`src/rtl/posit_pkg.sv`:
```
// Shared posit constants and types for the regime-detect front end.
// Widths of the run length and regime fields are fixed here so downstream stages agree.
package posit_pkg;

    localparam int POSIT_N  = 32;
    localparam int POSIT_ES = 3;
    localparam int K_W      = 5;
    localparam int REG_W    = 6;

    localparam logic [POSIT_N-1:0] ZERO_PAT = 32'h0000_0000;
    localparam logic [POSIT_N-1:0] NAR_PAT  = 32'h8000_0000;

    typedef logic [K_W-1:0]          run_len_t;
    typedef logic signed [REG_W-1:0] regime_t;

    // A run of ones encodes m-1, a run of zeros encodes -m.
    function automatic regime_t regime_of(input logic lead, input run_len_t m);
        return lead ? (regime_t'(m) - regime_t'(1)) : -regime_t'(m);
    endfunction

endpackage

```
`src/rtl/run_len_count.sv`:
```
// Combinational regime run-length counter: number of consecutive bits equal
// to the MSB of the body, scanning from the MSB downward.
module run_len_count
    import posit_pkg::*;
#(
    parameter int W = POSIT_N - 1
) (
    input  logic [W-1:0] body,
    output run_len_t     m
);

    logic run;

    always_comb begin
        m   = '0;
        run = 1'b1;
        for (int i = W - 1; i >= 0; i--) begin
            if (run && (body[i] == body[W-1])) begin
                m = m + run_len_t'(1);
            end else begin
                run = 1'b0;
            end
        end
    end

endmodule

```
`src/rtl/posit_regime_detect.sv`:
```
// Two-stage posit front end: stage 1 takes sign/magnitude and special flags,
// stage 2 measures the regime run and its signed value. Valid/ready on both sides.
module posit_regime_detect
    import posit_pkg::*;
#(
    parameter int N  = POSIT_N,
    parameter int ES = POSIT_ES
) (
    input  logic                    clk,
    input  logic                    rst,
    input  logic                    in_valid,
    output logic                    in_ready,
    input  logic [N-1:0]            in_posit,
    output logic                    out_valid,
    input  logic                    out_ready,
    output logic                    out_sign,
    output logic [N-2:0]            out_body,
    output logic [K_W-1:0]          out_k,
    output logic signed [REG_W-1:0] out_regime,
    output logic                    out_zero,
    output logic                    out_nar
);

    if (N < 3 || N > POSIT_N || ES < 0 || ES > N - 3 || (N - 1) >= (1 << K_W)) begin : g_param_check
        $error("posit_regime_detect: unsupported N/ES combination");
    end

    localparam logic [N-1:0] ZERO_P = ZERO_PAT[POSIT_N-1 -: N];
    localparam logic [N-1:0] NAR_P  = NAR_PAT[POSIT_N-1 -: N];

    logic         s1_valid;
    logic         s1_sign;
    logic [N-2:0] s1_body;
    logic         s1_zero;
    logic         s1_nar;

    logic         s2_valid;
    logic         s2_sign;
    logic [N-2:0] s2_body;
    run_len_t     s2_k;
    regime_t      s2_regime;
    logic         s2_zero;
    logic         s2_nar;

    logic         s1_load;
    logic         s2_load;
    logic         in_zero;
    logic         in_nar;
    logic [N-2:0] neg_body;
    logic [N-2:0] in_body;
    run_len_t     run_m;
    run_len_t     next_k;
    regime_t      next_regime;

    assign s2_load  = s1_valid && (!s2_valid || out_ready);
    assign in_ready = !s1_valid || s2_load;
    assign s1_load  = in_valid && in_ready;

    // Low N-1 bits of the two's complement only depend on the low N-1 input bits.
    assign neg_body = ~in_posit[N-2:0] + {{(N-2){1'b0}}, 1'b1};
    assign in_zero  = (in_posit == ZERO_P);
    assign in_nar   = (in_posit == NAR_P);
    assign in_body  = (in_zero || in_nar) ? '0
                    : (in_posit[N-1] ? neg_body : in_posit[N-2:0]);

    always_ff @(posedge clk) begin
        if (rst) begin
            s1_valid <= 1'b0;
            s1_sign  <= 1'b0;
            s1_body  <= '0;
            s1_zero  <= 1'b0;
            s1_nar   <= 1'b0;
        end else begin
            if (in_ready) begin
                s1_valid <= in_valid;
            end
            if (s1_load) begin
                s1_sign <= in_posit[N-1];
                s1_body <= in_body;
                s1_zero <= in_zero;
                s1_nar  <= in_nar;
            end
        end
    end

    run_len_count #(
        .W (N - 1)
    ) u_run_len_count (
        .body (s1_body),
        .m    (run_m)
    );

    // Zero and NaR have an all-zero body, which would otherwise read as a maximal zero run.
    always_comb begin
        next_k      = run_m;
        next_regime = regime_of(s1_body[N-2], run_m);
        if (s1_zero || s1_nar) begin
            next_k      = '0;
            next_regime = '0;
        end
    end

    always_ff @(posedge clk) begin
        if (rst) begin
            s2_valid  <= 1'b0;
            s2_sign   <= 1'b0;
            s2_body   <= '0;
            s2_k      <= '0;
            s2_regime <= '0;
            s2_zero   <= 1'b0;
            s2_nar    <= 1'b0;
        end else begin
            if (!s2_valid || out_ready) begin
                s2_valid <= s1_valid;
            end
            if (s2_load) begin
                s2_sign   <= s1_sign;
                s2_body   <= s1_body;
                s2_k      <= next_k;
                s2_regime <= next_regime;
                s2_zero   <= s1_zero;
                s2_nar    <= s1_nar;
            end
        end
    end

    assign out_valid  = s2_valid;
    assign out_sign   = s2_sign;
    assign out_body   = s2_body;
    assign out_k      = s2_k;
    assign out_regime = s2_regime;
    assign out_zero   = s2_zero;
    assign out_nar    = s2_nar;

endmodule

```
`config.mk`:
```
export PLATFORM = ihp-sg13g2
export DESIGN_NAME = posit_regime_detect
export DESIGN_NICKNAME = d
export VERILOG_FILES = /design/src/rtl/posit_pkg.sv /design/src/rtl/run_len_count.sv /design/src/rtl/posit_regime_detect.sv
export SDC_FILE = /design/constraint.sdc
export NUM_CORES = 1
export LEC_CHECK = 0
export ABC_AREA = 1
export BUFFER_PORTS_ARGS = -buffer_cell sg13g2_buf_2
export CORE_MARGIN = 20
export CORE_UTILIZATION = 37
export DETAILED_ROUTE_END_ITERATION = 12
export HOLD_SLACK_MARGIN = 0.03
export PLACE_DENSITY = 0.68
export SKIP_CTS_REPAIR_TIMING = 1
export SLEW_MARGIN = 20
export SYNTH_ARGS = -nofsm -noshare
export SYNTH_HDL_FRONTEND = slang
export SYNTH_SLANG_ARGS = --single-unit
```
`constraint.sdc`:
```
create_clock -name clk -period 2.9 [get_ports clk]
set_input_delay 0.29 -clock clk [delete_from_list [all_inputs] [get_ports clk]]
set_output_delay 0.29 -clock clk [all_outputs]
set_load 0.05 [all_outputs]
```
==> results of run 1 <==
## routing by layer
metal	up-vias	share of wire
Metal5	-	0
Metal4	0	0.0067
Metal3	28	0.51
Metal2	1799	0.49
Metal1	2359	-
## cell usage after synthesis
master    instances  area share
a21oi_1         100        0.11
nand2_1          89       0.076
o21ai_1          86       0.091
dfrbpq_1         81        0.46
inv_1            74       0.047
nor2_1           37       0.031
buf_1            29       0.025
xnor2_1          24       0.041
nand3_1          21       0.022
xor2_1           12       0.020
nand2b_1         10       0.011
nor2b_1           7      0.0074
nor3_1            6      0.0064
nand2_2           5      0.0064
nand3b_1          5      0.0074
nor2_2            5      0.0064
nor3_2            4      0.0077
nand4_1           3      0.0038
buf_16            2       0.011
buf_2             2      0.0021
a21oi_2           1      0.0017
a22oi_1           1      0.0013
inv_8             1      0.0021
tiehi             1     0.00085
## cell type report
type / count / area (µm²) / share of cell area
Timing Repair Buffer: 125 / 1058 / 0.09900
Tie cell: 81 / 587.9 / 0.05502
Multi-Input combinational cell: 416 / 3819 / 0.3574
Clock buffer: 17 / 749.3 / 0.07013
Clock inverter: 15 / 81.65 / 0.007641
Sequential cell: 81 / 3968 / 0.3714
Inverter: 75 / 420.9 / 0.03940
## worst register-to-register path, delay by kind of cell (launching register included)
kind                   cells  stage delay [ns]
AND/OR/NAND/NOR            8             1.01
AO/OA/AOI/OAI              3             0.33
buffers and inverters      3             0.54
flip-flops                 1             0.25
## registers in the layout, summed over array words and instances (netlist names), 5 cells and up
name	count
out_k	5
out_regime	6
out_body	31
s1_body	31
## power by group
part	switching [µW]	internal [µW]
Sequential	37.4	1610
Combinational	274	136
Clock	375	841
## logic make-up after synthesis
kind of cell / after synthesis / synth area share
flip-flops: 81 / 0.4649
other: 1 / 0.0008503
buffers and inverters: 108 / 0.08674
AND/OR/NAND/NOR: 192 / 0.1856
AO/OA/AOI/OAI: 188 / 0.2007
XOR/XNOR: 36 / 0.06122
## stage by stage
step / total power, µW / setup WS, ns / utilization / area [µm²] / hold WS [ns]
3_5_place_dp: 2069 / 0.6943 / 0.4407 / 9854 / 0.2802
4_1_cts: 3302 / 0.7092 / 0.4778 / 10690 / 0.1507
3_3_place_gp: 2065 / 0.7146 / 0.4407 / 9854 / 0.2770
5_1_grt: 3399 / 0.4393 / 0.4778 / 10690 / 0.1276
2_1_floorplan: 1953 / 1.039 / - / 9116 / 0.2855
6_report: 3272 / 0.6714 / 0.4778 / 10690 / 0.1722
## placed cells by master, fill, tap and decap left out
cell        n
nor3_2      4
o21ai_1    86
nand2_2     5
nor2b_1     7
nand3b_1    5
nor2_1     37
buf_16     16
tiehi      81
nor3_1      6
nor2_2      5
a21oi_1   100
nand2_1    89
buf_1      42
nand2b_1   10
dfrbpq_1   81
inv_8       1
xor2_1     12
buf_8       1
a22oi_1     1
inv_1      89
nand4_1     3
a21oi_2     1
buf_2      83
xnor2_1    24
nand3_1    21
## final timing paths
check	end	startpoint
min reg2reg	out_body[2]	out_body[2]
max	out_regime[2]	s1_body[30]
min	out_k[3]	rst
max reg2reg	out_regime[2]	s1_body[30]
==> flow_metrics.py, run 1 <==
metrics = {
    "floorplan": {
        "num_rows": 39,
        "ios": 83,
        "num_tap_cells": 0,
        "die_w_um": 191.9,
        "core_area_um2": 22360,
        "start_util": 0.3817,
        "die-height_um": 191.9,
        "die-area_um2": 36820,
    },
    "logic_synthesis": {
        "syn_area_per_cell_um2": 14.08,
        "yosysSeqAreaShare": 0.4649,
        "syn_inst": 606,
        "synth_area_um2": 8535,
        "ys_seq_elements": 81,
        "yosys_warnings": 1,
        "synth_cell_types": 24,
    },
    "clock_network": {
        "htree_levels": 4,
        "clockRootBuffer": "buf_8",
        "clk_pin_slew_ns": 0.03,
        "cts.path.max_buffers": 2,
        "numCtsBuffers": 17,
        "clock_latency_ns": 0.30,
        "clock_sinks": 81,
        "cts_tree": "built",
    },
    "job": {
        "drv_cap": 0,
    },
    "worst_setup_path": {
        "crit_family": "simple AND/OR/NAND/NOR gates",
        "critPathCaptureType": "flip-flop",
        "worstRegToRegCells": 14,
        "required_ns": 3.08,
        "startpoint_type": "flip-flop",
        "path_cells": "buf_1 -> buf_1 -> nand2_1 -> o21ai_1 -> inv_1 -> nor3_2 -> nand3_1 -> o21ai_1 -> nand2_1 -> nand2_2 -> nand3_1 -> nand3_1 -> nand3_1 -> a21oi_2",
        "cp.arrival_ns": 2.41,
        "crit_slowest_cell": "dfrbpq_1",
        "critical_path_buf_inv_count": 3,
        "timing.reg2reg.setup_slack_ns": 0.67,
        "cpPeakStageDelay_ns": 0.25,
        "crit_type": "flip-flop to flip-flop",
        "critPathMostFrequentCell": "nand3_1",
        "path_max_fanout": 8,
        "crit_cells": 14,
    },
    "worst_hold_path": {
        "min_path_cells": 2,
        "hold_path_class": "input pin to flip-flop",
    },
    "timing": {
        "worstMarginPinSlew_ns": 0.4356,
        "drv_slew": 0,
        "relSlewSlack": 0.8263,
        "max_freq_mhz": 448.7,
        "rsz0062_at_grt": "false",
        "tns_ns": 0,
        "final-setup-viol-count": 0,
        "post-route-period-util": 0.7685,
        "period_minus_slack_ns": 2.229,
        "fanout_violations": 1,
        "skew_ns": 0.01362,
        "hold_viol_final": 0,
    },
    "global_route": {
        "overflow": 0,
        "track_usage": 0.06324,
        "antenna_found_initial": 0,
        "use_metal4": 0,
        "grt_pass1_wl_um": 26420,
        "grt_use_metal3": 0.1139,
        "grtUsagemetal2": 0.1417,
        "grt_pass1_vias": 4410,
        "busiest_layer": "Metal2",
        "grt_max_degree": 17,
    },
    "place": {
        "dp_hpwl_um": 13630,
        "port-buffer-count": 82,
        "place.gp.congestion": 0.4955,
        "dp_cells": 778,
    },
    "detailed_routing": {
        "vias": 4186,
        "ant_nets": 0,
        "drt-total-wl_um": 16680,
        "wl_metal4_um": 112,
        "drtPass1Iterations": 4,
        "metal3_length_um": 8460,
        "wire_per_inst_um": 20.59,
        "metal2Wirelength_um": 8105,
        "drc": 0,
        "detail_route.vias_per_cell": 5.168,
        "drtIter0Drc": 202,
    },
    "finish": {
        "layout.cells.non_filler": 810,
        "area_growth_pct": 25.19,
        "fillCellCount": 1377,
        "drive_gt1_frac": 0.1432,
        "antennaDiodeCount": 0,
        "num-nets-final": 833,
    },
    "outcome": {
        "violations": "max-fanout violations",
        "status": "finished, violations left",
    },
    "pwr": {
        "p_leak_uw": 0.7796,
        "pwr_density_cell_nw_per_um2": 306.3,
        "peakVddDrop_mv": 6.109,
    },
}
No activity file was read; power rests on OpenSTA's default activity.
==> run 2: changes to the inputs <==
==> constraint.sdc (replaced) <==
create_clock -name clk -period 2.3 [get_ports clk]
set_input_delay 0.23 -clock clk [delete_from_list [all_inputs] [get_ports clk]]
set_output_delay 0.23 -clock clk [all_outputs]
set_load 0.05 [all_outputs]
==> flow_metrics.py, run 2 (synthesis gave the netlist of run 1 again) <==
metrics = {
    "finish": {
        "seq_area_um2": 3968,
        "area_growth_pct": 25.79,
        "layout.cells.non_filler": 816,
        "mostFrequentLayoutCell": "a21oi_1",
        "num-nets-final": 839,
        "antennaDiodeCount": 0,
        "layout_common_cells": "100 x a21oi_1, 89 x inv_1, 89 x nand2_1",
        "fin_area_um2": 10740,
        "multi_input_area_um2": 3819,
        "fillCellCount": 1405,
        "drive_gt1_frac": 0.1434,
    },
    "floorplan": {
        "ios": 83,
        "die_w_um": 191.9,
        "core_area_um2": 22360,
        "start_util": 0.3817,
        "num_tap_cells": 0,
        "num_rows": 39,
        "die-area_um2": 36820,
        "die-height_um": 191.9,
    },
    "outcome": {
        "violations": "max-fanout violations",
        "status": "finished, violations left",
    },
    "detailed_routing": {
        "drtPass1Iterations": 4,
        "vias": 4263,
        "detail_route.vias_per_cell": 5.224,
        "drt-total-wl_um": 17020,
        "drtIter0Drc": 145,
        "drc": 0,
        "ant_nets": 0,
        "wire_per_inst_um": 20.86,
    },
    "worst_hold_path": {
        "min_to": "s1_valid",
        "min_path_cells": 3,
        "hp-start": "in_valid",
        "hold_path_class": "input pin to flip-flop",
    },
    "place": {
        "port-buffer-count": 82,
        "dp_cells": 782,
        "place.gp.congestion": 0.4995,
        "placed_area_um2": 9883,
        "dp_hpwl_um": 13740,
    },
    "timing": {
        "hold_viol_final": 0,
        "max_freq_mhz": 471.5,
        "drv_slew": 0,
        "period_minus_slack_ns": 2.121,
        "relSlewSlack": 0.8629,
        "post-route-period-util": 0.9221,
        "rsz0062_at_grt": "false",
        "fanout_violations": 1,
        "final-setup-viol-count": 0,
        "whs_ns": 0.1217,
        "worstMarginPinSlew_ns": 0.3439,
        "tns_ns": 0,
        "skew_ns": 0.01168,
    },
    "clock_network": {
        "numCtsBuffers": 17,
        "htree_levels": 4,
        "clock_sinks": 81,
        "clock_latency_ns": 0.30,
        "cts.path.max_buffers": 2,
        "clk_pin_slew_ns": 0.03,
        "cts_tree": "built",
        "clockRootBuffer": "buf_8",
    },
    "global_route": {
        "grt_pass1_vias": 4317,
        "antenna_found_initial": 0,
        "grt_max_degree": 17,
        "track_usage": 0.06235,
        "overflow": 0,
        "grt_pass1_wl_um": 25980,
    },
    "pwr": {
        "total_power_uw": 4134,
        "peakVddDrop_mv": 8.619,
        "pwr_density_cell_nw_per_um2": 385.1,
        "p_leak_uw": 0.7682,
    },
    "worst_setup_path": {
        "required_ns": 2.48,
        "crit_type": "flip-flop to flip-flop",
        "timing.reg2reg.setup_slack_ns": 0.18,
        "startpoint_type": "flip-flop",
        "critPathCaptureType": "flip-flop",
        "worstRegToRegCells": 16,
        "rr_startpoint": "s1_body[30]",
        "reg2reg_to": "out_regime[2]",
        "cp.arrival_ns": 2.30,
        "path_max_fanout": 7,
    },
    "job": {
        "drv_cap": 0,
    },
}
[run 2: changes by cell type in the layout (fill, tap and decap cells not counted)]
cell   before  now
buf_1      42   47
buf_4       0    1
[run 2: worst max path at each step]
stage                      startpoint       endpoint  slack (ns)  cells after the start
after floorplan           s1_body[30]  out_regime[2]        0.48                     15
after CTS                 s1_body[30]  out_regime[2]        0.22                     14
final                     s1_body[30]  out_regime[2]        0.18                     16
after global routing      s1_body[30]  out_regime[2]       0.002                     20
after detailed placement  in_posit[2]    s1_body[27]        0.14                     18
after global placement    in_posit[2]    s1_body[30]        0.19                     17
[run 2: power breakdown]
group,internal (µW),switching [µW]
clock network,1060,478
registers,2030,47.6
logic,173,349
total,3260,874
[run 2: worst max-delay path, cell delays in order (launching register included)]
cell      delay (ns)
dfrbpq_1        0.20
buf_2           0.14
buf_1           0.17
buf_1           0.18
buf_1           0.13
nand2_1         0.08
inv_1           0.04
a21oi_1         0.09
nor2_1          0.16
nand4_1         0.22
nor3_1          0.17
nor2_2          0.09
nand3_1         0.09
nand2_1         0.07
nand2_1         0.04
nand3_1         0.08
a21oi_2         0.07
[run 2: metrics by stage]
step	worst slack (ns)	util
floorplan	0.4761	-
global placement	0.1905	0.4420
detailed placement	0.1363	0.4420
CTS	0.2160	0.4791
global route	0.001929	0.4801
finish	0.1792	0.4801
[run 2: final cells by class]
class | instances | area share
Inverter | 75 | 0.03921
Tie cell | 81 | 0.05476
Multi-Input combinational cell | 416 | 0.3558
Clock buffer | 17 | 0.06980
Sequential cell | 81 | 0.3696
Clock inverter | 15 | 0.007605
Timing Repair Buffer | 131 | 0.1033
[run 2: layer usage]
metal / wire length [µm] / vias up / part of all wire / track usage
Metal5: 0 / - / 0 / 0
Metal4: 271 / 0 / 0.016 / 0
Metal3: 8598 / 41 / 0.51 / 0.1147
Metal2: 8151 / 1850 / 0.48 / 0.1366
Metal1: - / 2372 / - / -
==> run 3: changes to the inputs <==
==> constraint.sdc (replaced) <==
create_clock -name clk -period 2.36 [get_ports clk]
set_input_delay 0.236 -clock clk [delete_from_list [all_inputs] [get_ports clk]]
set_output_delay 0.236 -clock clk [all_outputs]
set_load 0.05 [all_outputs]
==> flow_metrics.py, run 3 (synthesis gave the netlist of run 1 again) <==
metrics = {
    "detailed_routing": {
        "detail_route.vias_per_cell": 5.176,
        "metal3_length_um": 8455,
        "drc": 0,
        "drtPass1Iterations": 4,
        "ant_nets": 0,
        "vias": 4208,
        "drtIter0Drc": 154,
        "routed.top_layer": "Metal5",
        "wl_metal4_um": 183,
        "wire_per_inst_um": 20.78,
        "metal2Wirelength_um": 8245,
        "drt-total-wl_um": 16900,
    },
    "timing": {
        "worstMarginPinSlew_ns": 0.3360,
        "drv_slew": 0,
        "final-setup-viol-count": 0,
        "rsz0062_at_grt": "false",
        "hold_viol_final": 0,
        "period_minus_slack_ns": 2.108,
        "tns_ns": 0,
        "relSlewSlack": 0.8660,
        "fanout_violations": 1,
        "post-route-period-util": 0.8933,
        "skew_ns": 0.002244,
        "max_freq_mhz": 474.3,
    },
    "global_route": {
        "grt_pass1_wl_um": 26430,
        "antenna_found_initial": 0,
        "track_usage": 0.06334,
        "overflow": 0,
        "grt_pass1_vias": 4417,
        "grt_max_degree": 17,
    },
    "clock_network": {
        "numCtsBuffers": 17,
        "clockRootBuffer": "buf_8",
        "clock_sinks": 81,
        "cts.path.max_buffers": 2,
        "htree_levels": 4,
        "clk_pin_slew_ns": 0.03,
        "cts_tree": "built",
        "clock_latency_ns": 0.30,
    },
    "worst_setup_path": {
        "path_max_fanout": 6,
        "required_ns": 2.53,
        "crit_type": "flip-flop to flip-flop",
        "critPathMostFrequentCell": "nand3_1",
        "crit_slowest_cell": "dfrbpq_1",
        "cpPeakStageDelay_ns": 0.21,
        "startpoint_type": "flip-flop",
        "cp.arrival_ns": 2.28,
        "path_cells": "buf_1 -> nand3_1 -> nand2_1 -> nand2_2 -> nor2_2 -> nand3_1 -> nor3_2 -> nand3_1 -> buf_4 -> nor3_2 -> nand3_1 -> nand2_2 -> nand3_1 -> nand3_1 -> nand3_1 -> a21oi_2",
        "critPathCaptureType": "flip-flop",
    },
    "job": {
        "drv_cap": 0,
    },
    "floorplan": {
        "start_util": 0.3817,
        "die-height_um": 191.9,
        "die_w_um": 191.9,
        "num_tap_cells": 0,
        "ios": 83,
        "die-area_um2": 36820,
        "num_rows": 39,
        "core_area_um2": 22360,
    },
    "place": {
        "dp_hpwl_um": 13860,
        "dp_cells": 780,
        "place.gp.congestion": 0.4979,
        "port-buffer-count": 82,
    },
    "finish": {
        "layout.cells.non_filler": 813,
        "drive_gt1_frac": 0.1464,
        "antennaDiodeCount": 0,
        "mostFrequentLayoutCell": "a21oi_1",
        "layout_common_cells": "100 x a21oi_1, 89 x inv_1, 89 x nand2_1",
        "area_growth_pct": 25.57,
        "num-nets-final": 836,
    },
    "pwr": {
        "switchingPower_uw": 840.8,
        "p_leak_uw": 0.7696,
        "p_sw_frac": 0.2092,
        "peakVddDrop_mv": 3.543,
        "share_seq_of_total_power": 0.503,
        "intPower_uw": 3177,
        "pwr_density_cell_nw_per_um2": 374.9,
        "pwr-share-comb": 0.127,
        "clockPowerShare": 0.370,
    },
    "outcome": {
        "violations": "max-fanout violations",
        "status": "finished, violations left",
    },
    "worst_hold_path": {
        "hold_path_class": "input pin to flip-flop",
    },
}
[run 3: through the flow]
stage / worst slack, ns / hold slack (ns) / util / instance area, µm² / total power (µW)
6_report: 0.2517 / 0.1349 / 0.4793 / 10720 / 4018
5_1_grt: 0.008078 / 0.1207 / 0.4793 / 10720 / 4172
4_1_cts: 0.2383 / 0.1238 / 0.4787 / 10700 / 4050
3_5_place_dp: 0.2231 / 0.2795 / 0.4415 / 9872 / 2547
3_3_place_gp: 0.2384 / 0.2765 / 0.4415 / 9872 / 2541
2_1_floorplan: 0.5361 / 0.2855 / - / 9116 / 2400
[run 3: area by class of cell]
| type | count | area, µm² |
|---|---|---|
| flip-flops and latches | 81 | 3968 |
| clock buffers | 17 | 749.3 |
| clock inverters | 15 | 81.65 |
| fillers | 1404 | 11640 |
| tie cells | 81 | 587.9 |
| multi-input cells | 416 | 3819 |
| repair buffers | 128 | 1090 |
| inverters | 75 | 420.9 |
[run 3: critical path: cells and delay by family (launching register included)]
family,cells,cell delay [ns]
flops,1,0.21
buf+inv,2,0.24
compound gates,1,0.07
simple gates,13,1.47
[run 3: path summary, 6_finish.rpt]
path	start	to	slack (ns)	cells past startpoint
worst max register to register	s1_body[30]	out_regime[2]	0.25	16
worst max-delay path	s1_body[30]	out_regime[2]	0.25	16
worst min register to register	out_body[21]	out_body[21]	0.28	2
worst min-delay path	rst	out_regime[2]	0.13	2
[run 3: routing by layer]
| layer | up-vias | global-route usage |
|---|---|---|
| Metal5 | - | 0 |
| Metal4 | 2 | 0 |
| Metal2 | 1810 | 0.1421 |
| Metal3 | 35 | 0.1140 |
| Metal1 | 2361 | - |
[run 3: power groups by stage]
stage	logic [µW]	clock network [µW]	registers, µW
final	509	1490	2020
after detailed placement	507	0	2040
after floorplan	291	0	2110
after CTS	509	1520	2020
after global placement	503	0	2040
after global routing	567	1570	2030
